[src/rtl/pb_counter_pkg.sv]
// rtl/pb_counter_pkg.sv - shared types and constants for the debounced BCD push-button counter
package pb_counter_pkg;

    typedef enum logic [2:0] {
        IDLE      = 3'd0,
        DEB_PRESS = 3'd1,
        HELD      = 3'd2,
        REPEAT    = 3'd3,
        DEB_REL   = 3'd4
    } pb_state_t;

    localparam logic [3:0] BCD_MAX = 4'd9;

endpackage

[src/rtl/bcd_counter3.sv]
// rtl/bcd_counter3.sv - three-digit BCD ripple counter with synchronous clear and rollover pulse
module bcd_counter3
    import pb_counter_pkg::*;
(
    input  logic       clkdiv0,
    input  logic       RST,
    input  logic       clr,
    input  logic       inc,
    output logic [3:0] units,
    output logic [3:0] tens,
    output logic [3:0] hundreds,
    output logic       wrap
);

    logic [3:0] units_q, units_d;
    logic [3:0] tens_q, tens_d;
    logic [3:0] hundreds_q, hundreds_d;
    logic       wrap_q, wrap_d;

    always_comb begin
        units_d    = units_q;
        tens_d     = tens_q;
        hundreds_d = hundreds_q;
        wrap_d     = 1'b0;
        if (clr) begin
            units_d    = 4'd0;
            tens_d     = 4'd0;
            hundreds_d = 4'd0;
        end else if (inc) begin
            if (units_q != BCD_MAX) begin
                units_d = units_q + 4'd1;
            end else begin
                units_d = 4'd0;
                if (tens_q != BCD_MAX) begin
                    tens_d = tens_q + 4'd1;
                end else begin
                    tens_d = 4'd0;
                    if (hundreds_q != BCD_MAX) begin
                        hundreds_d = hundreds_q + 4'd1;
                    end else begin
                        hundreds_d = 4'd0;
                        wrap_d     = 1'b1;
                    end
                end
            end
        end
    end

    always_ff @(posedge clkdiv0 or posedge RST) begin
        if (RST) begin
            units_q    <= 4'd0;
            tens_q     <= 4'd0;
            hundreds_q <= 4'd0;
            wrap_q     <= 1'b0;
        end else begin
            units_q    <= units_d;
            tens_q     <= tens_d;
            hundreds_q <= hundreds_d;
            wrap_q     <= wrap_d;
        end
    end

    assign units    = units_q;
    assign tens     = tens_q;
    assign hundreds = hundreds_q;
    assign wrap     = wrap_q;

endmodule

[src/rtl/pb_bcd_counter.sv]
// rtl/pb_bcd_counter.sv - debounced push-button event counter with BCD digit outputs
// Optional auto-repeat while held is built when PB_AUTOREPEAT_EN is defined.
module pb_bcd_counter
    import pb_counter_pkg::*;
#(
    parameter int DEB_CYCLES    = 4,
    parameter int REPEAT_DELAY  = 16,
    parameter int REPEAT_PERIOD = 4
) (
    input  logic       clkdiv0,
    input  logic       RST,
    input  logic       pbton,
    input  logic       clr,
    output logic [3:0] units,
    output logic [3:0] tens,
    output logic [3:0] hundreds,
    output logic       wrap,
    output logic       pressed
);

    localparam int DW = $clog2(DEB_CYCLES + 1);

    if (DEB_CYCLES < 1 || REPEAT_DELAY < 1 || REPEAT_PERIOD < 1) begin : g_param_check
        $error("pb_bcd_counter: DEB_CYCLES, REPEAT_DELAY and REPEAT_PERIOD must be >= 1");
    end

    logic            pb_meta_q, pb_s_q;
    pb_state_t       state_q, state_d;
    logic [DW-1:0]   deb_q, deb_d;
    logic            pressed_q, pressed_d;
    logic            inc;

`ifdef PB_AUTOREPEAT_EN
    localparam int HW = $clog2(REPEAT_DELAY + REPEAT_PERIOD + 1);
    logic [HW-1:0] hold_q, hold_d;
`endif

    always_comb begin
        state_d = state_q;
        deb_d   = deb_q;
        inc     = 1'b0;
`ifdef PB_AUTOREPEAT_EN
        hold_d  = hold_q;
`endif
        case (state_q)
            IDLE: begin
                if (pb_s_q) begin
                    if (DEB_CYCLES == 1) begin
                        inc     = 1'b1;
                        state_d = HELD;
`ifdef PB_AUTOREPEAT_EN
                        hold_d  = '0;
`endif
                    end else begin
                        state_d = DEB_PRESS;
                        deb_d   = DW'(1);
                    end
                end
            end
            DEB_PRESS: begin
                if (!pb_s_q) begin
                    state_d = IDLE;
                end else if (deb_q == DW'(DEB_CYCLES - 1)) begin
                    inc     = 1'b1;
                    state_d = HELD;
`ifdef PB_AUTOREPEAT_EN
                    hold_d  = '0;
`endif
                end else begin
                    deb_d = deb_q + DW'(1);
                end
            end
            HELD, REPEAT: begin
                if (!pb_s_q) begin
                    // The sample that leaves HELD is already the first low one of the release debounce.
                    state_d = (DEB_CYCLES == 1) ? IDLE : DEB_REL;
                    deb_d   = DW'(1);
                end
`ifdef PB_AUTOREPEAT_EN
                else if (state_q == HELD && hold_q == HW'(REPEAT_DELAY - 1)) begin
                    inc     = 1'b1;
                    state_d = REPEAT;
                    hold_d  = '0;
                end else if (state_q == REPEAT && hold_q == HW'(REPEAT_PERIOD - 1)) begin
                    inc    = 1'b1;
                    hold_d = '0;
                end else begin
                    hold_d = hold_q + HW'(1);
                end
`endif
            end
            DEB_REL: begin
                if (pb_s_q) begin
                    state_d = HELD;
`ifdef PB_AUTOREPEAT_EN
                    hold_d  = '0;
`endif
                end else if (deb_q == DW'(DEB_CYCLES - 1)) begin
                    state_d = IDLE;
                end else begin
                    deb_d = deb_q + DW'(1);
                end
            end
            default: state_d = IDLE;
        endcase
        pressed_d = (state_d == HELD) || (state_d == REPEAT) || (state_d == DEB_REL);
    end

    always_ff @(posedge clkdiv0 or posedge RST) begin
        if (RST) begin
            pb_meta_q <= 1'b0;
            pb_s_q    <= 1'b0;
            state_q   <= IDLE;
            deb_q     <= '0;
            pressed_q <= 1'b0;
        end else begin
            pb_meta_q <= pbton;
            pb_s_q    <= pb_meta_q;
            state_q   <= state_d;
            deb_q     <= deb_d;
            pressed_q <= pressed_d;
        end
    end

`ifdef PB_AUTOREPEAT_EN
    always_ff @(posedge clkdiv0 or posedge RST) begin
        if (RST) begin
            hold_q <= '0;
        end else begin
            hold_q <= hold_d;
        end
    end
`endif

    bcd_counter3 u_digits (
        .clkdiv0  (clkdiv0),
        .RST      (RST),
        .clr      (clr),
        .inc      (inc),
        .units    (units),
        .tens     (tens),
        .hundreds (hundreds),
        .wrap     (wrap)
    );

    assign pressed = pressed_q;

endmodule

[config.mk]
export PLATFORM = ihp-sg13g2
export DESIGN_NAME = pb_bcd_counter
export DESIGN_NICKNAME = d
export VERILOG_FILES = /design/src/rtl/pb_counter_pkg.sv /design/src/rtl/bcd_counter3.sv /design/src/rtl/pb_bcd_counter.sv
export SDC_FILE = /design/constraint.sdc
export NUM_CORES = 1
export LEC_CHECK = 0
export BUFFER_PORTS_ARGS = -buffer_cell sg13g2_buf_2
export CAP_MARGIN = 15
export CORE_MARGIN = 24
export CORE_UTILIZATION = 50
export DETAILED_ROUTE_END_ITERATION = 10
export PLACE_DENSITY_LB_ADDON = 0.05
export SYNTH_ARGS = -nofsm -noshare
export SYNTH_HDL_FRONTEND = slang
export SYNTH_SLANG_ARGS = --single-unit
[constraint.sdc]
create_clock -name clkdiv0 -period 1.2 [get_ports clkdiv0]
set_input_delay 0.24 -clock clkdiv0 [delete_from_list [all_inputs] [get_ports clkdiv0]]
set_output_delay 0.24 -clock clkdiv0 [all_outputs]
set_load 0.01 [all_outputs]
==> results.json, run 1 <==
{
  "worstSetupStartpointType": "flip-flop",
  "cts.clk_slew.worst_paths_ns": 0.06,
  "hp-class": "input port to flip-flop",
  "drtAntennaViolNets": 0,
  "clock_path_buffers": 2,
  "die-area_sq_um": 13690,
  "grt_pass1_wl_mm": 6.832,
  "clock_latency_ns": 0.21,
  "ios": 18,
  "drt_iter0_markers": 71,
  "crit_path_max_incr_delay_ns": 0.30,
  "drive_gt1_share_pct": 17.68,
  "worstPathArrival_ns": 1.20,
  "cpMaxStageDelayCell": "or4_1",
  "chipHeight_um": 117.0,
  "rsz0062_at_grt": "no",
  "synth_largest_area_cell": "dfrbpq_1",
  "slew_headroom_pct": 91.89,
  "yosysWarnings": 1,
  "hold_violations": 0,
  "timing.hold.ws_ns": 0.1235,
  "worst-setup-path-type": "flip-flop to flip-flop",
  "synthToLayoutAreaGrowth_pct": 13.71,
  "path_cells": "nand3b_1, or4_1, nor3_2, mux2_1",
  "critPathCaptureType": "flip-flop",
  "clock-sinks": 22,
  "status": "completed",
  "finalClockSkew_ns": 0.01342,
  "route.metal4.wl_um": 117,
  "cts_root_buffer": "buf_2",
  "ys.flop_type": "dfrbpq_1",
  "final_max_slew_viol_count": 0,
  "synthTopCellsByCount": "dfrbpq_1 (22), nor2_1 (14), o21ai_1 (14)",
  "core_area_sq_um": 4411,
  "via_count": 1199,
  "synthDistinctLibCells": 28,
  "grt_pass1_vias": 1209,
  "dr_wl_metal3_mm": 1.959,
  "finalSetupTns_ns": 0,
  "fin_crit_sh_pct": 92.10,
  "synth_area_per_cell_sq_um": 15.27,
  "drcViolationCount": 0,
  "synthesis.nets": 160,
  "wl_mm": 4.195,
  "synth.most_common_cell": "dfrbpq_1",
  "fillers": 234,
  "htree_levels": 2,
  "drt-pass1-iter-count": 4,
  "die_w_um": 117.0,
  "synth_area_sq_um": 2382,
  "row_count": 17,
  "power_density_nw_per_um2": 637.6,
  "critPathMaxFanout": 7,
  "hpwl_mm": 3.163,
  "cap_violations": 0,
  "fmax_mhz": 904.8,
  "gr-total-overflow": 0,
  "cts_buffers": 5,
  "ys_top_cells_by_area": "dfrbpq_1 (45%), o21ai_1 (5.3%), nor2_1 (4.3%)",
  "critical_path_required_ns": 1.29,
  "worst_pin_slew_ns": 0.2033,
  "tap_cells": 0,
  "drv_fanout": 0,
  "io_buffers": 17,
  "power.leakage_nw": 119.5,
  "initial_core_util_pct": 54.01,
  "synthesis.instances": 156,
  "gp_congestion": 0.4785,
  "finalSetupViolations": 0,
  "grt_max_degree": 9,
  "wirelength_metal2_mm": 2.118,
  "yosysTopAreaCellShare_pct": 45.24,
  "vias_per_cell": 6.056,
  "antenna_found_initial": 0,
  "grtUsageTotal_pct": 4.361,
  "antennaDiodeCount": 0,
  "tritoncts": "done",
  "ys_seq_area_share_pct": 45.24,
  "wl_per_cell_um": 21.19,
  "cts_hold_buf": 0,
  "synth_seq_cells": 22,
  "layout_min_cycle_time_ns": 1.105,
  "peakVddDrop_uv": 5473,
  "finalNetCount": 202
}
==> worst max-delay path, delay by kind of cell (launching register included) <==
family	cells	cell delay, ns
flip-flops	1	0.22
multiplexers	1	0.17
AND/OR/NAND/NOR	3	0.61
==> kinds of logic after synthesis <==
kind of cell	synth area share, %
DFF	45.24
buffers and inverters	6.322
muxes	3.047
AOI/OAI and AO/OA	13.17
and+or+nand+nor	31.61
xor gates and xnor gates	0.6093
==> worst paths after layout <==
path | slack [ns] | start | endpoint | cells after the start
min in group asynchronous | 0.40 | RST | u_digits.tens[1] | 2
worst min register to register | 0.20 | pb_meta_q | pb_s_q | 0
max in group asynchronous | 0.59 | RST | pb_meta_q | 3
worst max-delay path | 0.09 | deb_q[2] | u_digits.tens[2] | 4
worst max register to register | 0.09 | deb_q[2] | u_digits.tens[2] | 4
worst min-delay path | 0.12 | pbton | pb_meta_q | 1
==> final cells by class <==
class	instances	area [sq um]	area share (%)
clock inverter	2	10.89	0.4019
sequential	22	1080	39.85
clock buffer	5	45.36	1.674
timing repair buffer	43	357.4	13.19
inverter	10	54.43	2.009
multi-input combinational	116	1161	42.87
==> routing by layer <==
| layer | track usage, % | share of wire (%) | vias up |
|---|---|---|---|
| Metal3 | 7.692 | 47 | 28 |
| Metal2 | 9.983 | 50 | 529 |
| Metal4 | 0 | 2.8 | 0 |
| Metal1 | - | - | 642 |
| Metal5 | 0 | 0 | - |
==> placed cells by master (no fill, tap or decap), types with 2 or more instances in the layout <==
cell      count
nor2b_1      10
a21o_1        5
nor4_1        2
or2_1         2
o21ai_1      14
buf_2        26
nand3_1       9
and2_1        4
mux2_1        4
nand4_1       7
nor2_1       14
inv_1        12
nor3_2        2
a21oi_1      10
nand2b_2      2
a22oi_1       3
nor4_2        2
nand2_1      13
nor3_1        3
nand3b_1      3
dfrbpq_1     21
nand2b_1      3
buf_1        21
==> state kept, by name, indices dropped and copies added (netlist names) <==
register and flops:
u_digits.units 4, u_digits.tens 4, u_digits.hundreds 4, pb_meta_q 1, deb_q 3, u_digits.wrap 1
pb_s_q 1, pressed 1, state_q 3
==> where the power goes <==
part	switching, W	internal, W	total, W
logic	0.000232	0.000138	0.000370
registers	0.0000300	0.00108	0.00111
clock network	0.000156	0.0000883	0.000244
==> timing repair <==
action	in CTS	in global routing
setup buffers	0	6
resized for setup	0	4
endpoints found under the setup margin	0	8
==> through the flow <==
| stage | instances | utilization (%) | instance area [sq um] | total power (W) | setup slack, ns |
|---|---|---|---|---|---|
| after CTS | 192 | 60.02 | 2647 | 0.001713 | 0.03418 |
| after global routing | 198 | 61.42 | 2709 | 0.001812 | 0.01382 |
| after detailed placement | 185 | 58.74 | 2591 | 0.001480 | 0.04008 |
| after floorplan | 156 | - | 2382 | 0.001402 | 0.1220 |
| after global placement | 185 | 58.74 | 2591 | 0.001468 | 0.08789 |
| final | 198 | 61.42 | 2709 | 0.001727 | 0.09478 |
No activity file was read; power rests on OpenSTA's default activity.
==> run 2, diff against run 1 <==
--- a/config.mk
+++ b/config.mk
@@ -10,6 +10,7 @@
 export CORE_MARGIN = 24
 export CORE_UTILIZATION = 50
 export DETAILED_ROUTE_END_ITERATION = 10
+export GPL_TIMING_DRIVEN = 0
 export PLACE_DENSITY_LB_ADDON = 0.05
 export SYNTH_ARGS = -nofsm -noshare
 export SYNTH_HDL_FRONTEND = slang
==> run 2 against run 1 <==
Effect of this change:
- clock skew shrank 0.0059 ns
- non-clock buffer count grew 5
- power is 6.4% higher
- critical path depth is 3 higher
- sequential share of layout area down 1.9 points
- hold slack got worse by 0.0037 ns
- core utilization increased by 3.5 points
- highest routed layer unchanged
==> results.json, run 2 (synthesis gave the netlist of run 1 again) <==
{
  "io_buffers": 16,
  "holdCritStartpoint": "pbton",
  "cts_root_buffer": "buf_2",
  "drive_gt1_share_pct": 21.67,
  "htree_levels": 2,
  "cap_violations": 0,
  "cts_hold_buf": 0,
  "finalSetupViolations": 0,
  "rrSetupSlack_ns": 0.03,
  "hp-class": "input port to flip-flop",
  "final_max_slew_viol_count": 0,
  "worst_pin_slew_ns": 0.2285,
  "gr-total-overflow": 0,
  "tritoncts": "done",
  "rr_startpoint": "state_q[2]",
  "path_cells": "buf_8, nand2b_1, buf_2, or4_1, buf_8, nor3_2, mux2_1",
  "worst-setup-path-type": "flip-flop to flip-flop",
  "grt_pass1_vias": 1187,
  "wl_mm": 4.468,
  "ios": 18,
  "layout_common_cells": "buf_2 (25), buf_1 (22), dfrbpq_1 (17), nor2_1 (14), o21ai_1 (14)",
  "antennaDiodeCount": 0,
  "critPathMaxFanout": 7,
  "critPathCaptureType": "flip-flop",
  "worstSetupStartpointType": "flip-flop",
  "critical_path_required_ns": 1.29,
  "r2r-end": "u_digits.units[2]",
  "core_area_sq_um": 4411,
  "layout_min_cycle_time_ns": 1.170,
  "drv_fanout": 0,
  "grt_pass1_wl_mm": 6.832,
  "critical_path.most_common_cell": "buf_8",
  "fmax_mhz": 854.4,
  "row_count": 17,
  "drtAntennaViolNets": 0,
  "hpwl_mm": 3.211,
  "worstPathArrival_ns": 1.26,
  "power.leakage_nw": 112.3,
  "die_w_um": 117.0,
  "drcViolationCount": 0,
  "clock_latency_ns": 0.20,
  "peakVddDrop_uv": 6243,
  "layout_commonest_cell": "buf_2",
  "cts_buffers": 5,
  "final_util_pct": 64.95,
  "min_to": "pb_meta_q",
  "gp_congestion": 0.4799,
  "vias_per_cell": 6.034,
  "slew_headroom_pct": 90.89,
  "whs_path_depth": 1,
  "synthToLayoutAreaGrowth_pct": 20.26,
  "grt_max_degree": 9,
  "wl_per_cell_um": 22.01,
  "rsz0062_at_grt": "yes",
  "antenna_found_initial": 0,
  "reg2reg_depth": 7,
  "finalSetupTns_ns": 0,
  "drt_iter0_markers": 120,
  "finalNetCount": 207,
  "finalClockSkew_ns": 0.007520,
  "via_count": 1225,
  "clock-sinks": 22,
  "hold_violations": 0,
  "grtUsageTotal_pct": 4.383,
  "cts.clk_slew.worst_paths_ns": 0.07,
  "die-area_sq_um": 13690,
  "tap_cells": 0,
  "initial_core_util_pct": 54.01,
  "status": "completed",
  "fin_crit_sh_pct": 97.53,
  "crit_path_max_incr_delay_ns": 0.21,
  "cpMaxStageDelayCell": "dfrbpq_2",
  "drt-pass1-iter-count": 4,
  "power_density_nw_per_um2": 641.2,
  "clock_path_buffers": 2,
  "chipHeight_um": 117.0
}
[run 2: cell types whose count changed in the layout (fill, tap and decap cells not counted), sizes merged]
cell and change:
buf +5
[run 2: worst max-delay path: cells and delay by family, from the launching register on]
family	cells	cell delay, ns
DFF	1	0.21
and+or+nand+nor	3	0.40
buffers and inverters	3	0.28
muxes	1	0.17
[run 2: final cells by class]
type                            instances  area, sq um
Fill cell                             229         1546
Clock inverter                          2        10.89
Sequential cell                        22         1087
Timing Repair Buffer                   41        404.6
Clock buffer                            5        45.36
Inverter                               10        54.43
Buffer                                  7        90.72
Multi-Input combinational cell        116         1172
[run 2: what timing repair did]
action	4_1_cts	5_1_grt
resized for setup	4	16
setup buffers	4	11
setup endpoints to repair	9	13
pin swaps	2	7
cloned	0	0
[run 2: power breakdown]
part / total, W / internal (W) / switching, W
logic: 0.000459 / 0.000223 / 0.000236
clock network: 0.000240 / 0.0000882 / 0.000151
registers: 0.00114 / 0.00109 / 0.0000484
total: 0.00184 / 0.00140 / 0.000436
[run 2: how the worst max path moves through the flow]
| stage | end | slack (ns) | cells after the start | startpoint |
|---|---|---|---|---|
| after floorplan | u_digits.units[2] | 0.12 | 6 | deb_q[0] |
| after global placement | u_digits.units[2] | 0.05 | 6 | deb_q[0] |
| after detailed placement | u_digits.units[1] | -0.19 | 8 | state_q[2] |
| after CTS | u_digits.units[1] | 0.003 | 8 | state_q[2] |
| after global routing | u_digits.units[2] | -0.03 | 7 | state_q[2] |
| final | u_digits.units[2] | 0.03 | 7 | state_q[2] |
[run 2: per-layer routing]
metal	routed length, um	global-route usage [%]	up-vias
Metal1	-	-	648
Metal2	2279	10.46	536
Metal3	1997	7.407	41
Metal4	190	0	0
Metal5	0	0	-
[run 2: stage by stage]
stage	total power, W	hold slack (ns)	cell area [sq um]	setup slack, ns	instances
after CTS	0.001743	0.1125	2702	0.003022	193
final	0.001837	0.1198	2865	0.02964	203
after detailed placement	0.001499	0.1862	2600	-0.1910	182
after global routing	0.001929	0.08651	2865	-0.03316	203
after floorplan	0.001402	0.1836	2382	0.1220	156
after global placement	0.001472	0.1851	2527	0.05200	172
==> run 3, diff against run 2 <==
--- a/config.mk
+++ b/config.mk
@@ -9,6 +9,7 @@
 export CAP_MARGIN = 15
 export CORE_MARGIN = 24
 export CORE_UTILIZATION = 50
+export CTS_BUF_LIST = sg13g2_buf_16
 export DETAILED_ROUTE_END_ITERATION = 10
 export GPL_TIMING_DRIVEN = 0
 export PLACE_DENSITY_LB_ADDON = 0.05
==> run 3 against run 2 <==
Effect of this change:
- clock skew shrank 0.0055 ns
- first-iteration DRC count fell by 29%
- via count rose by 1.6%
- combinational power fell by 0.9%
- wire length increased by 5.3%
- cell count increased by 0.99%
- power grew 33%
- sequential share of layout area decreased by 2.4 points
- sequential power about the same
- critical path type unchanged
- highest routed layer unchanged
==> results.json, run 3 (synthesis gave the netlist of run 1 again) <==
{
  "grt_pass1_wl_mm": 7.207,
  "die-area_sq_um": 13690,
  "critPathCaptureType": "flip-flop",
  "power.leakage_nw": 106.2,
  "drv_fanout": 0,
  "worstPathArrival_ns": 1.15,
  "drcViolationCount": 0,
  "fin_crit_sh_pct": 94.92,
  "critical_path.most_common_cell": "buf_4",
  "via_count": 1244,
  "power_density_nw_per_um2": 797.6,
  "hold_violations": 0,
  "tap_cells": 0,
  "critPathMaxFanout": 7,
  "grt_max_degree": 9,
  "clock-sinks": 22,
  "finalNonFillerCells": 205,
  "seqPwrFrac_pct": 47.1,
  "cts.clk_slew.worst_paths_ns": 0.02,
  "swShare_pct": 21.17,
  "finalSetupViolations": 0,
  "final_util_pct": 69.23,
  "cap_violations": 0,
  "slew_headroom_pct": 90.73,
  "intPower_w": 0.001920,
  "synthToLayoutAreaGrowth_pct": 28.18,
  "cpMaxStageDelayCell": "dfrbpq_2",
  "gr-total-overflow": 0,
  "gp_congestion": 0.4799,
  "holdCritStartpoint": "pb_meta_q",
  "critical_path_required_ns": 1.22,
  "peakVddDrop_uv": 4545,
  "worst-setup-path-type": "flip-flop to flip-flop",
  "final_max_slew_viol_count": 0,
  "core_area_sq_um": 4411,
  "worstSetupStartpointType": "flip-flop",
  "power_frac_clock_pct": 34.2,
  "cts_buffers": 5,
  "vias_per_cell": 6.068,
  "crit_path_max_incr_delay_ns": 0.21,
  "hp-class": "flip-flop to flip-flop",
  "grtUsageTotal_pct": 4.582,
  "layout_common_cells": "buf_1 (25), buf_2 (19), dfrbpq_1 (18), nor2_1 (14), o21ai_1 (14)",
  "total_power_w": 0.002436,
  "rr_startpoint": "deb_q[0]",
  "timing.hold.ws_ns": 0.1914,
  "antenna_found_initial": 0,
  "clock_latency_ns": 0.13,
  "row_count": 17,
  "ios": 18,
  "htree_levels": 2,
  "drive_gt1_share_pct": 21.95,
  "antennaDiodeCount": 0,
  "drt-pass1-iter-count": 4,
  "io_buffers": 16,
  "crit_start": "deb_q[0]",
  "path_cells": "nand3b_1, buf_4, buf_1, or4_1, buf_4, nor3_2, mux2_1",
  "drtAntennaViolNets": 0,
  "power_frac_comb_pct": 18.7,
  "layout_commonest_cell": "buf_1",
  "layout_min_cycle_time_ns": 1.139,
  "status": "completed",
  "chipHeight_um": 117.0,
  "tritoncts": "done",
  "cts_hold_buf": 0,
  "drt_iter0_markers": 85,
  "finalNetCount": 209,
  "cts_root_buffer": "buf_16",
  "placedCellCount": 182,
  "grt_pass1_vias": 1222,
  "worst_pin_slew_ns": 0.2325,
  "hpwl_mm": 3.211,
  "clock_path_buffers": 2,
  "fmax_mhz": 877.9,
  "die_w_um": 117.0,
  "finalClockSkew_ns": 0.002058,
  "initial_core_util_pct": 54.01,
  "wl_per_cell_um": 22.94,
  "switchingPower_w": 0.0005157,
  "wl_mm": 4.703
}
-- run 3: cell types whose count changed in the layout (fill, tap and decap cells not counted), moves of 2 or more --
cell / delta
buf_1: +3
buf_16: +5
buf_2: -6
buf_4: +2
buf_8: -2
-- run 3: worst paths after layout --
kind | cells past startpoint | to | slack (ns)
max in group asynchronous | 4 | u_digits.wrap | 0.42
min | 0 | pb_s_q | 0.19
max reg2reg | 7 | u_digits.tens[2] | 0.06
min in group asynchronous | 3 | u_digits.units[0] | 0.47
min reg2reg | 0 | pb_s_q | 0.19
max | 7 | u_digits.tens[2] | 0.06
-- run 3: critical path, delay by kind of cell, from the launching register on --
family	cells	cell delay, ns
buf+inv	3	0.28
simple gates	3	0.37
flops	1	0.21
mux	1	0.17
-- run 3: area by class of cell --
class	instances	area (sq um)
Timing Repair Buffer	43	408.2
Multi-Input combinational cell	116	1185
Fill cell	214	1357
Inverter	10	56.25
Buffer	7	81.65
Clock buffer	5	226.8
Sequential cell	22	1085
Clock inverter	2	10.89
-- run 3: power by group through the flow --
stage / Combinational, W / Sequential [W] / Clock (W)
6_report: 0.000455 / 0.00115 / 0.000834
5_1_grt: 0.000505 / 0.00116 / 0.000885
3_5_place_dp: 0.000351 / 0.00115 / 0
2_1_floorplan: 0.000265 / 0.00114 / 0
3_3_place_gp: 0.000327 / 0.00115 / 0
4_1_cts: 0.000378 / 0.00114 / 0.000846
-- run 3: routing by layer --
layer | share of wire [%] | track usage, % | vias up | routed length [um]
Metal1 | - | - | 653 | -
Metal2 | 52 | 11.37 | 550 | 2453
Metal4 | 4.6 | 0 | 0 | 215
Metal3 | 43 | 7.407 | 41 | 2034
Metal5 | 0 | 0 | - | 0
-- run 3: what timing repair did --
| item | 4_1_cts | 5_1_grt |
|---|---|---|
| pin swaps | 3 | 7 |
| resized for setup | 5 | 15 |
| setup buffers | 8 | 13 |
| endpoints found under the setup margin | 7 | 12 |
| hold endpoints to repair | 0 | 0 |
-- run 3: per-stage QoR --
| step | TNS [ns] | cell area [sq um] | setup WS (ns) |
|---|---|---|---|
| 6_report | 0 | 3054 | 0.06093 |
| 5_1_grt | -0.04369 | 3054 | -0.01205 |
| 4_1_cts | 0 | 2918 | 0.01517 |
| 3_5_place_dp | -0.9732 | 2600 | -0.1910 |
| 3_3_place_gp | 0 | 2527 | 0.05200 |
| 2_1_floorplan | 0 | 2382 | 0.1220 |
